==> src/rtl/noc_send_arbiter_if.sv <==
// Request/send bundle between local requesters and the TDMA send arbiter.
// The master side is the requester group. The slave side is the arbiter.
interface noc_send_arbiter_if #(
    parameter int NUM_REQ = 4
) ();
    logic [NUM_REQ-1:0]    req_valid;
    logic [8*NUM_REQ-1:0]  req_addr;
    logic [32*NUM_REQ-1:0] req_data;
    logic [NUM_REQ-1:0]    req_enable;
    logic [NUM_REQ-1:0]    req_ack;
    logic [NUM_REQ-1:0]    grant;
    logic                  send_valid;
    logic [7:0]            send_addr;
    logic [31:0]           send_data;
    logic                  busy;
    logic [15:0]           pkt_count;

    modport master (
        output req_valid, req_addr, req_data, req_enable,
        input  req_ack, grant, send_valid, send_addr, send_data, busy, pkt_count
    );

    modport slave (
        input  req_valid, req_addr, req_data, req_enable,
        output req_ack, grant, send_valid, send_addr, send_data, busy, pkt_count
    );
endinterface

==> src/rtl/noc_send_arbiter.sv <==
// Round-robin arbiter that shares the TDMA network send port between local requesters.
// Each packet is held on the port for HOLD_CYCLES cycles, then acknowledged in a one-cycle gap.
module noc_send_arbiter #(
    parameter int NUM_REQ     = 4,
    parameter int HOLD_CYCLES = 8
) (
    input  logic                clk,
    input  logic                reset,
    noc_send_arbiter_if.slave   bus
);
    localparam int                     PTR_W = $clog2(NUM_REQ);
    localparam int unsigned            NREQ  = NUM_REQ;
    localparam logic [PTR_W-1:0]       LAST  = PTR_W'(NUM_REQ - 1);

    typedef enum logic [1:0] {IDLE, SEND, GAP} state_e;

    state_e               state_q, state_d;
    logic [PTR_W-1:0]     rr_ptr_q, rr_ptr_d;
    logic [PTR_W-1:0]     winner_q, winner_d;
    logic [7:0]           hold_cnt_q, hold_cnt_d;
    logic                 send_valid_q, send_valid_d;
    logic [7:0]           send_addr_q, send_addr_d;
    logic [31:0]          send_data_q, send_data_d;
    logic [NUM_REQ-1:0]   grant_q, grant_d;
    logic [NUM_REQ-1:0]   req_ack_q, req_ack_d;
    logic                 busy_q, busy_d;
    logic [15:0]          pkt_count_q, pkt_count_d;

    logic [NUM_REQ-1:0]   eligible;
    logic [PTR_W-1:0]     sel;
    logic [PTR_W-1:0]     idx;
    logic                 found;

    // First eligible requester at or after rr_ptr, wrapping around.
    always_comb begin
        eligible = bus.req_valid & bus.req_enable;
        sel      = '0;
        idx      = '0;
        found    = 1'b0;
        for (int unsigned i = 0; i < NREQ; i++) begin
            idx = PTR_W'((32'(rr_ptr_q) + i) % NREQ);
            if (!found && eligible[idx]) begin
                found = 1'b1;
                sel   = idx;
            end
        end
    end

    always_comb begin
        state_d      = state_q;
        rr_ptr_d     = rr_ptr_q;
        winner_d     = winner_q;
        hold_cnt_d   = hold_cnt_q;
        send_valid_d = send_valid_q;
        send_addr_d  = send_addr_q;
        send_data_d  = send_data_q;
        grant_d      = grant_q;
        req_ack_d    = '0;
        busy_d       = busy_q;
        pkt_count_d  = pkt_count_q;
        case (state_q)
            IDLE: begin
                if (found) begin
                    state_d       = SEND;
                    winner_d      = sel;
                    send_addr_d   = bus.req_addr[8*sel +: 8];
                    send_data_d   = bus.req_data[32*sel +: 32];
                    grant_d       = '0;
                    grant_d[sel]  = 1'b1;
                    send_valid_d  = 1'b1;
                    busy_d        = 1'b1;
                    hold_cnt_d    = 8'(HOLD_CYCLES - 1);
                end
            end
            SEND: begin
                if (hold_cnt_q != 8'd0) begin
                    hold_cnt_d = hold_cnt_q - 8'd1;
                end else begin
                    // Completion effects are registered on entry to GAP so they appear during it.
                    state_d             = GAP;
                    send_valid_d        = 1'b0;
                    grant_d             = '0;
                    req_ack_d[winner_q] = 1'b1;
                    pkt_count_d         = pkt_count_q + 16'd1;
                    rr_ptr_d            = (winner_q == LAST) ? '0 : winner_q + 1'b1;
                end
            end
            GAP: begin
                state_d = IDLE;
                busy_d  = 1'b0;
            end
            default: state_d = IDLE;
        endcase
    end

    always_ff @(posedge clk) begin
        if (reset) begin
            state_q      <= IDLE;
            rr_ptr_q     <= '0;
            winner_q     <= '0;
            hold_cnt_q   <= '0;
            send_valid_q <= 1'b0;
            send_addr_q  <= '0;
            send_data_q  <= '0;
            grant_q      <= '0;
            req_ack_q    <= '0;
            busy_q       <= 1'b0;
            pkt_count_q  <= '0;
        end else begin
            state_q      <= state_d;
            rr_ptr_q     <= rr_ptr_d;
            winner_q     <= winner_d;
            hold_cnt_q   <= hold_cnt_d;
            send_valid_q <= send_valid_d;
            send_addr_q  <= send_addr_d;
            send_data_q  <= send_data_d;
            grant_q      <= grant_d;
            req_ack_q    <= req_ack_d;
            busy_q       <= busy_d;
            pkt_count_q  <= pkt_count_d;
        end
    end

    assign bus.req_ack    = req_ack_q;
    assign bus.grant      = grant_q;
    assign bus.send_valid = send_valid_q;
    assign bus.send_addr  = send_addr_q;
    assign bus.send_data  = send_data_q;
    assign bus.busy       = busy_q;
    assign bus.pkt_count  = pkt_count_q;
endmodule
==> src/flat_wrapper.sv <==
// flat-port wrapper written by rule: the top's interface ports become plain ports
module noc_send_arbiter_flat 
#(
    parameter int NUM_REQ     = 4,
    parameter int HOLD_CYCLES = 8
)
  (clk, reset, bus_req_valid, bus_req_addr, bus_req_data, bus_req_enable, bus_req_ack, bus_grant, bus_send_valid, bus_send_addr, bus_send_data, bus_busy, bus_pkt_count);
  noc_send_arbiter_if #(.NUM_REQ(NUM_REQ)) bus_i ();
  input  logic clk;
  input  logic reset;
  input wire logic [$bits(bus_i.req_valid)-1:0] bus_req_valid;
  input wire logic [$bits(bus_i.req_addr)-1:0] bus_req_addr;
  input wire logic [$bits(bus_i.req_data)-1:0] bus_req_data;
  input wire logic [$bits(bus_i.req_enable)-1:0] bus_req_enable;
  output wire logic [$bits(bus_i.req_ack)-1:0] bus_req_ack;
  output wire logic [$bits(bus_i.grant)-1:0] bus_grant;
  output wire logic [$bits(bus_i.send_valid)-1:0] bus_send_valid;
  output wire logic [$bits(bus_i.send_addr)-1:0] bus_send_addr;
  output wire logic [$bits(bus_i.send_data)-1:0] bus_send_data;
  output wire logic [$bits(bus_i.busy)-1:0] bus_busy;
  output wire logic [$bits(bus_i.pkt_count)-1:0] bus_pkt_count;
  assign bus_i.req_valid = bus_req_valid;
  assign bus_i.req_addr = bus_req_addr;
  assign bus_i.req_data = bus_req_data;
  assign bus_i.req_enable = bus_req_enable;
  assign bus_req_ack = bus_i.req_ack;
  assign bus_grant = bus_i.grant;
  assign bus_send_valid = bus_i.send_valid;
  assign bus_send_addr = bus_i.send_addr;
  assign bus_send_data = bus_i.send_data;
  assign bus_busy = bus_i.busy;
  assign bus_pkt_count = bus_i.pkt_count;
  noc_send_arbiter #(.NUM_REQ(NUM_REQ), .HOLD_CYCLES(HOLD_CYCLES)) u_core (.clk(clk), .reset(reset), .bus(bus_i));
endmodule
==> config.mk <==
export PLATFORM = asap7
export DESIGN_NAME = noc_send_arbiter_flat
export DESIGN_NICKNAME = d
export VERILOG_FILES = /design/src/rtl/noc_send_arbiter_if.sv /design/src/rtl/noc_send_arbiter.sv /design/src/flat_wrapper.sv
export SDC_FILE = /design/constraint.sdc
export NUM_CORES = 1
export LEC_CHECK = 0
export BUFFER_PORTS_ARGS = -buffer_cell BUFx2_ASAP7_75t_R
export CORE_ASPECT_RATIO = 1.25
export CORE_MARGIN = 1.5
export CORE_UTILIZATION = 35
export CORNER = TC
export CTS_BUF_LIST = BUFx8_ASAP7_75t_R
export DETAILED_ROUTE_END_ITERATION = 12
export PLACE_DENSITY = 0.69
export SYNTH_ARGS = -nofsm -noshare
export SYNTH_HDL_FRONTEND = slang
export SYNTH_SLANG_ARGS = --single-unit
==> constraint.sdc <==
# times in ps, capacitances in fF
create_clock -name clk -period 400 [get_ports clk]
set_input_delay 80 -clock clk [delete_from_list [all_inputs] [get_ports clk]]
set_output_delay 80 -clock clk [all_outputs]
set_load 2 [all_outputs]
== Word level (Yosys, flattened, before mapping) ==
Index checks and enable logic that the tools add are counted.
Storage, ports and cells
  input port bits: 170
  output and inout bits: 66
  logic and storage cells: 89
  register bits after elaboration: 80
Operators by class
  equality and inequality tests: 6
  add/subtract/negate cells: 6
  mux-type cells: 34
  reductions and logical operators: 19
  shift-type cells: 2
  bitwise logic cells: 3
  order comparisons: 8
Operators with widths (count)
  128-bit by 8-bit indexed part select with 32-bit output: 1
  32-bit by 6-bit indexed part select with 8-bit output: 1
  2-bit by 3-bit less-than comparator with 1-bit output (second input constant): 6
  16-bit by 1-bit adder with 16-bit output (second input constant): 1
  8-bit two-way mux: 2
  8-bit one-hot mux with 2 select lines: 1
  2-bit two-way mux: 7
  1-bit two-way mux: 12
  1-bit binary-select mux with 2-bit select: 4
  4-bit two-way mux: 2
  4-bit one-hot mux with 2 select lines: 1
  2-bit AND reduction: 4
  8-bit nonzero test: 1
  8-bit by 1-bit subtractor with 8-bit output (second input constant): 1
  3-bit AND reduction: 2
  1-bit logical AND: 5
  2-bit by 1-bit adder with 2-bit output (second input constant): 2
  2-bit adder (second input constant): 2
  4-bit AND: 1
  1-bit demux with 2-bit select: 2
  2-bit == test (second input constant): 2
  2-bit by 1-bit greater-or-equal comparator with 1-bit output (second input constant): 2
  2-bit by 1-bit inequality test with 1-bit output (second input constant): 2
  1-bit one-hot mux with 2 select lines: 2
  other kinds (8): 12

== Longest topological paths before layout ==
Gate-level depths: netlist of the first run.
  depth in word-level cells: 19
  gate-level depth with buffers: 8

== Worst setup path after synthesis of the first run ==
OpenSTA, ideal clock, no wires.
  path type: in2reg
  start: in bus_req_valid[3]
  end: reg u_core.send_addr_q[2] (netlist: u_core.bus.send_addr[2])
  arrival time: 297.8 ps
  library setup time: 17.4 ps
  stages: 8
  path slack: 84.8 ps
  path through: NAND2x1 AND5x1 OR3x1 BUFx2 AND2x2 BUFx2 AO221x1 OA21x2
On the way
  word-level cells in the longest chain between the ends: 14
  elaborated cells between the ends (all ways): 25
  classes of those cells: 1 x shift; 16 x mux; 1 x bitwise; 7 x reduce/logical
RTL lines
  start, declared: line flat_wrapper.sv:11  | input wire logic [$bits(bus_i.req_valid)-1:0] bus_req_valid;
  4-bit AND (*): line noc_send_arbiter.sv:36  | eligible = bus.req_valid & bus.req_enable;
  1-bit binary-select mux with 2-bit select: line noc_send_arbiter.sv:42  | if (!found && eligible[idx]) begin
  1-bit two-way mux (not written as such): line noc_send_arbiter.sv:42
  1-bit two-way mux: line noc_send_arbiter.sv:42
  1-bit logical NOT: line noc_send_arbiter.sv:42
  1-bit logical AND: line noc_send_arbiter.sv:42
  1-bit two-way mux: line noc_send_arbiter.sv:42
  1-bit logical NOT: line noc_send_arbiter.sv:42
  1-bit logical AND: line noc_send_arbiter.sv:42
  1-bit two-way mux: line noc_send_arbiter.sv:42
  1-bit logical NOT: line noc_send_arbiter.sv:42
  1-bit logical AND: line noc_send_arbiter.sv:42
  2-bit two-way mux / 1-bit two-way mux (equally long branches): line noc_send_arbiter.sv:42
  32-bit by 6-bit indexed part select with 8-bit output / 2-bit AND reduction (equally long branches)
  end signal, assigned: line noc_send_arbiter.sv:115  | send_addr_q <= send_addr_d;
  end, declared: line noc_send_arbiter.sv:22  | logic [7:0] send_addr_q, send_addr_d;
Every way passes the cells marked *; elsewhere a longest branch is shown, timed or not. The select of a mux whose other input is x is not followed.
A chain may end at the register's enable or synchronous reset.

== Worst setup path after layout of the first run ==
  start: reg u_core.hold_cnt_q[0]
  end: reg u_core.pkt_count_q[7] (netlist: u_core.bus.pkt_count[7])
On the way
  word-level cells in the longest chain between the ends: 3
RTL lines
  start, declared: line noc_send_arbiter.sv:20  | logic [7:0] hold_cnt_q, hold_cnt_d;
  start signal, assigned: line noc_send_arbiter.sv:113  | hold_cnt_q <= hold_cnt_d;
  8-bit nonzero test: line noc_send_arbiter.sv:76  | if (hold_cnt_q != 8'd0) begin
  1-bit inverter (no source line)
  2-bit AND reduction (no source line)
  end signal, assigned: line noc_send_arbiter.sv:120  | pkt_count_q <= pkt_count_d;
  end, declared: line noc_send_arbiter.sv:27  | logic [15:0] pkt_count_q, pkt_count_d;
No other way between the ends.

==> reports/metrics.csv, run 1 <==
stage,metric,value,unit
drt,DRT Pass-1 Iters,4,
grt,global route overflow,0,
min_path,hold depth,2,
yosys,ys async rst share,0,
worst_setup_path,Worst Path Required,445,ps
die,FP Rows,57,
yosys,Seq cells post-synth,80,
worst_setup_path,CP cell instances,"NAND3x1, OR5x1, BUFx3, OR4x1, OR4x1, XNOR2x2, AND2x2",
grt,GR Util M4,0.05728,
worst_setup_path,CP max stage cell,DFFHQNx1,
yosys,synth unique cells,30,
worst_setup_path,Critical path buffers and inverters,1,
drt,DRC Markers,0,
clocking,CTS buffer count,9,
min_path,Hold Crit Start,reset,
timing,final max-slew violation count,0,
finish,Final #Nets,974,
worst_setup_path,Critical Path Sink Type,register,
worst_setup_path,cell family with most CP delay,simple AND/OR/NAND/NOR gates,
clocking,CTS root buf,BUFx8,
timing,Final min period,337.7,ps
worst_setup_path,critical path peak fanout,11,
worst_setup_path,CP Class,register to register,
die,Die Y-Extent,18.76,um
yosys,Cells after Synth,589,
drt,Total Wirelength,2.025,mm
drt,WL/cell,2.194,um
finish,Final Util,0.4658,
finish,fillers,1003,
clocking,H-tree depth,3,
timing,setup_tns,0,ps
finish,# diodes,0,
die,Die W,15.60,um
drt,antenna-violating nets left,0,
drt,vias per cell,6.791,
finish,"Area growth, synth to finish",29.77,%
pwr,Pwr Density,9157,nW/um^2
yosys,Yosys warning count,1,
grt,number of global-route vias before repair,5836,
clocking,clock buffer depth,2,
pwr,peak supply drop,0.002092,V
timing,endpoints failing hold,0,
yosys,Syn Nets,759,
timing,unrepaired setup endpoints after global routing,no,
die,Die ar.,292.7,sq um
grt,gr usage total,0.08127,
grt,largest net degree at the start of global routing,43,
timing,Max transition margin,0.5730,
finish,Finished Layout Cells,923,
timing,worst hold slack,62.48,ps
drt,DR iter-0 viols,189,
outcome,status,"finished, final reports clean",
min_path,hold path endpoint,u_core.bus.grant[2]$_SDFFE_PP0P_,
clocking,Clock transition at path regs,18,ps
timing,max frequency,2961,MHz
yosys,ys flop type,DFFHQNx1,
timing,Setup Viol. Count Final,0,
placement,# placed instances,907,
die,starting density of the core,0.3589,
worst_setup_path,RR Startpoint,u_core.hold_cnt_q[0]$_SDFFE_PP0P_,
drt,via count,6268,
pwr,P_leak,0.07858,uW
timing,period utilization,0.8442,
grt,GRT busiest layer,M2,
finish,share of layout cells above drive strength 1,0.5241,
worst_setup_path,CP peak stage delay,69,ps
clocking,# Post-CTS Setup Buffers,0,
job,maxcap violations,0,
grt,first-pass GRT wire length,2.985,mm
die,Top Ports,236,
worst_setup_path,worst reg2reg endpoint,u_core.bus.pkt_count[7]$_SDFFE_PP0P_,
worst_setup_path,R2R cell count,7,
pwr,Overall Power,825.9,uW
yosys,syn avg cell area,0.1180,sq um
worst_setup_path,CP Launch Type,register,
clocking,CTS Sinks,80,
worst_setup_path,critical path arrival,383,ps
timing,skew final,3.346,ps
timing,worst slew pin tran,136.6,ps
grt,M2 Use GR,0.1500,
clocking,post-CTS resize count,0,
worst_setup_path,R2R Setup Slk,62,ps
clocking,CTS Hold Buffers Added,0,
grt,M3 Resource Use GR,0.1447,
clocking,latest clock arrival within the worst-skew pair,55,ps
die,Core Box Area,193.6,sq um
worst_setup_path,crit-path most repeated cell,OR4x1,
yosys,post-synthesis cell area,69.50,sq um
placement,Detail Placement HPWL,1.552,mm
yosys,"Seq/Total Area, Yosys",0.3356,
placement,RD Place Congestion,0.5546,
placement,Port Buffer Count,235,
clocking,CTS tree,done,
min_path,min-delay worst type,input pin to register,
-- where the power goes --
group	switching, uW	internal [uW]
combinational	159	176
clock	94.5	85.2
sequential	17.0	294
total	271	555
-- worst reg2reg max path: cells and delay by family, from the launching register on --
kind          cells  stage delay (ps)
simple gates      5              198
xor+xnor          1               31
buf+inv           1               31
flops             1               69
-- state kept, by name (all words and copies together) (netlist names) --
register               cells
u_core.rr_ptr_q            2
u_core.hold_cnt_q          8
u_core.winner_q            2
u_core.bus.send_valid      1
u_core.bus.send_addr       8
u_core.bus.req_ack         4
u_core.bus.grant           4
u_core.bus.send_data      32
u_core.bus.pkt_count      16
u_core.bus.busy            1
u_core.state_q             2
-- layer usage --
layer / vias to the layer above / wire length, um
M7: - / 0
M6: 0 / 0
M5: 0 / 224
M4: 154 / 289
M3: 462 / 840
M2: 3180 / 671
M1: 2472 / -
-- how the worst max path moves through the flow --
stage / from / endpoint / cells past startpoint
CTS: u_core.hold_cnt_q[0]$_SDFFE_PP0P_ / u_core.bus.pkt_count[7]$_SDFFE_PP0P_ / 7
finish: u_core.hold_cnt_q[0]$_SDFFE_PP0P_ / u_core.bus.pkt_count[7]$_SDFFE_PP0P_ / 7
global route: u_core.hold_cnt_q[0]$_SDFFE_PP0P_ / u_core.bus.pkt_count[7]$_SDFFE_PP0P_ / 7
detailed placement: bus_req_enable[0] / u_core.bus.send_data[15]$_SDFFE_PP0P_ / 7
floorplan: bus_req_valid[3] / u_core.bus.send_addr[2]$_SDFFE_PP0P_ / 8
global placement: bus_req_valid[3] / u_core.bus.send_data[23]$_SDFFE_PP0P_ / 8
-- synthesized netlist by cell type (6+ instances only) --
cell type / count / area, sq um
OR3x1: 18 / 1.575
AND3x1: 95 / 8.311
OA21x2: 85 / 8.675
AO221x1: 41 / 5.978
AOI21x1: 10 / 1.166
OR2x2: 43 / 3.762
NAND2x1: 21 / 1.837
OAI21x1: 6 / 0.6998
OR4x1: 7 / 0.7144
DFFHQNx1: 80 / 23.33
AND2x2: 17 / 1.487
INVx1: 81 / 3.543
BUFx2: 44 / 3.208
OA211x2: 7 / 0.8165
-- cell type report --
type | instances | area (sq um) | area share
Sequential cell | 80 | 23.33 | 0.2586
Multi-Input combinational cell | 383 | 39.34 | 0.4361
Inverter | 81 | 3.558 | 0.03944
Clock buffer | 9 | 1.575 | 0.01746
Timing Repair Buffer | 249 | 18.47 | 0.2048
Tap cell | 114 | 3.324 | 0.03686
Clock inverter | 7 | 0.5978 | 0.006628
-- cells by family after synthesis --
family / after synthesis / share of synthesized area
AND/OR/NAND/NOR: 218 / 0.2832
AO/OA/AOI/OAI: 157 / 0.2639
buffers and inverters: 126 / 0.09838
flip-flops: 80 / 0.3356
XOR/XNOR: 8 / 0.01888
-- stage by stage --
stage | area (sq um) | setup WS, ps
after global routing | 90.19 | 56.31
final | 90.19 | 62.32
after detailed placement | 88.02 | 55.96
after global placement | 88.02 | 55.36
after CTS | 90.19 | 64.59
after floorplan | 69.50 | 84.82
-- cells in the final DEF, fill, tap and decap left out --
master	netlist	routed
OA21x2	85	85
NOR3x1	2	2
AO221x1	41	41
INVx5	0	3
XNOR2x1	2	2
BUFx2	44	235
AO22x1	1	1
OR3x1	18	18
AO21x1	4	4
OA211x2	7	7
XOR2x2	1	1
AND2x2	17	17
XNOR2x2	5	5
AND4x1	3	3
NOR2x1	5	5
DFFHQNx1	80	80
AOI21x1	10	10
NAND3x1	2	2
OR2x2	43	43
INVx6	0	1
INVx2	0	1
OR5x1	3	3
AO31x2	1	1
AND3x1	95	95
AND2x4	1	1
INVx4	0	1
AND5x1	1	1
BUFx8	0	9
OR4x1	7	7
AO32x1	1	1
BUFx6f	0	2
INVx1	81	82
OAI21x1	6	6
AOI211x1	1	1
BUFx3	1	12
NAND2x1	21	21
Power figures use the tool's default switching activity.
==> run 2, diff against run 1 <==
Clock period 400 ps to 320 ps, I/O delays scaled along.
==> run 2 against run 1 <==
Cell count increased by 3.3%. Die area unchanged. Worst hold slack worse by 9.5 ps. Critical endpoint is now u_core.bus.pkt_count[15]$_SDFFE_PP0P_. Sequential share of layout area down 0.89 points. Via count shrank 0.13%. Clock skew up 0.17 ps. Total power is 29% higher. Sequential power grew 24%. Global-route usage rose by 0.12 points.
==> reports/metrics.csv, run 2 (synthesis gave the netlist of run 1 again) <==
stage,metric,value,unit,change
outcome,status,"finished, final reports clean",,
placement,RD Place Congestion,0.5414,,-2.4%
drt,Total Wirelength,2.041,mm,+0.79%
timing,Final min period,310.7,ps,-27.01 ps
worst_setup_path,CP Launch Type,register,,
die,Core Box Area,193.6,sq um,unchanged
grt,largest net degree at the start of global routing,33,,-23%
placement,Detail Placement HPWL,1.610,mm,+3.7%
pwr,peak supply drop,0.003066,V,+47%
placement,Port Buffer Count,235,,unchanged
clocking,CTS tree,done,,
worst_setup_path,R2R cell count,6,,-1
timing,final max-slew violation count,0,,unchanged
grt,gr usage total,0.08242,,+0.001150
grt,number of global-route vias before repair,5922,,+1.5%
timing,unrepaired setup endpoints after global routing,no,,
clocking,CTS buffer count,9,,unchanged
timing,endpoints failing hold,0,,unchanged
finish,# diodes,0,,unchanged
drt,DRC Markers,0,,unchanged
timing,period utilization,0.9709,,+0.1266
timing,setup_tns,0,ps,unchanged
drt,M3 wire len,878,um,+4.5%
pwr,P_leak,0.08457,uW,+7.6%
clocking,clock buffer depth,2,,unchanged
min_path,min-delay worst type,input pin to register,,
die,Top Ports,236,,unchanged
worst_setup_path,Worst Path Required,371,ps,-75 ps
die,starting density of the core,0.3589,,unchanged
pwr,Pwr Density,11420,nW/um^2,+25%
die,Die Y-Extent,18.76,um,unchanged
finish,share of layout cells above drive strength 1,0.5435,,+0.01940
drt,via count,6260,,-0.13%
grt,global route overflow,0,,unchanged
drt,antenna-violating nets left,0,,unchanged
drt,WL/cell,2.142,um,-2.4%
worst_setup_path,critical path arrival,361,ps,-22 ps
timing,worst hold slack,53.01,ps,-9.461 ps
clocking,Clock transition at path regs,19,ps,about the same
job,maxcap violations,0,,unchanged
clocking,latest clock arrival within the worst-skew pair,55,ps,about the same
drt,DR iter-0 viols,136,,-28%
worst_setup_path,critical path peak fanout,7,,-4
timing,skew final,3.520,ps,+0.1736 ps
clocking,CTS root buf,BUFx8,,
clocking,H-tree depth,3,,unchanged
die,FP Rows,57,,unchanged
drt,DR WL M4,257,um,-11%
timing,Max transition margin,0.7445,,+0.1715
drt,DRT Pass-1 Iters,3,,-1
worst_setup_path,Critical Path Sink Type,register,,
timing,Setup Viol. Count Final,0,,unchanged
finish,"commonest non-fill, non-tap cell in the layout",BUFx2,,
finish,"commonest cells after routing, fill and taps aside","235 x BUFx2, 95 x AND3x1, 85 x OA21x2, 81 x INVx1, 80 x DFFHQNx1",,
timing,max frequency,3219,MHz,+8.7%
die,Die W,15.60,um,unchanged
die,Die ar.,292.7,sq um,unchanged
drt,vias per cell,6.569,,-3.3%
drt,wl on M2,699,um,+4.2%
clocking,CTS Sinks,80,,unchanged
worst_setup_path,CP Class,register to register,,
min_path,hold depth,3,,+1
timing,worst slew pin tran,81.76,ps,-54.87 ps
finish,Largest register FFs,32,,unchanged
finish,"Area growth, synth to finish",34.40,%,
grt,first-pass GRT wire length,3.040,mm,+1.8%
finish,Final #Nets,1004,,+3.1%
[run 2: final cells by class]
| type | count | area, sq um |
|---|---|---|
| clock buffers | 10 | 1.750 |
| repair buffers | 279 | 21.56 |
| well taps | 114 | 3.324 |
| inverters | 81 | 3.558 |
| fillers | 1044 | 100.2 |
| clock inverters | 6 | 0.5395 |
| flip-flops and latches | 80 | 23.33 |
| multi-input cells | 383 | 39.35 |
[run 2: per-layer routing]
layer,part of all wire,global-route usage,vias to the layer above
M1,-,-,2531
M6,0,0,2
M5,0.10,0.05214,2
M3,0.43,0.1530,426
M2,0.34,0.1554,3135
M4,0.13,0.04846,164
M7,0,0,-
[run 2: critical path, stage by stage, from the launching register on]
cell      delay (ps)
DFFHQNx1          63
NAND3x1           16
OR5x1             53
OR5x2             69
OR5x1             59
XNOR2x1           26
AND2x4            19
[run 2: per-stage QoR]
stage	instance area, sq um	util	cells	total power [uW]	setup WS (ps)
floorplan	69.50	-	589	718.0	6.267
global placement	91.02	0.4701	936	843.5	-0.7986
detailed placement	91.02	0.4701	936	844.1	-5.470
CTS	93.31	0.4819	952	1073	4.026
global route	93.41	0.4824	953	1104	2.057
finish	93.41	0.4824	953	1067	9.326
[run 2: final timing paths]
kind | start | endpoint | slack [ps]
setup / recovery | u_core.hold_cnt_q[5]$_SDFFE_PP0P_ | u_core.bus.pkt_count[15]$_SDFFE_PP0P_ | 9
hold / removal | bus_req_data[22] | u_core.bus.send_data[22]$_SDFFE_PP0P_ | 53
hold reg to reg | u_core.bus.grant[0]$_SDFFE_PP0P_ | u_core.bus.grant[0]$_SDFFE_PP0P_ | 66
setup reg to reg | u_core.hold_cnt_q[5]$_SDFFE_PP0P_ | u_core.bus.pkt_count[15]$_SDFFE_PP0P_ | 9
[run 2: what timing repair did]
item / CTS / global route
setup endpoints to repair: 0 / 1
gates resized for setup: 0 / 1
setup buffers: 0 / 1
hold buffers: 0 / 0
[run 2: where the power goes]
part | leakage [uW] | internal (uW) | total [uW] | switching (uW)
Clock | 0.00303 | 116 | 235 | 119
Combinational | 0.0636 | 239 | 447 | 208
Sequential | 0.0179 | 367 | 385 | 18.2
Total | 0.0846 | 722 | 1070 | 345
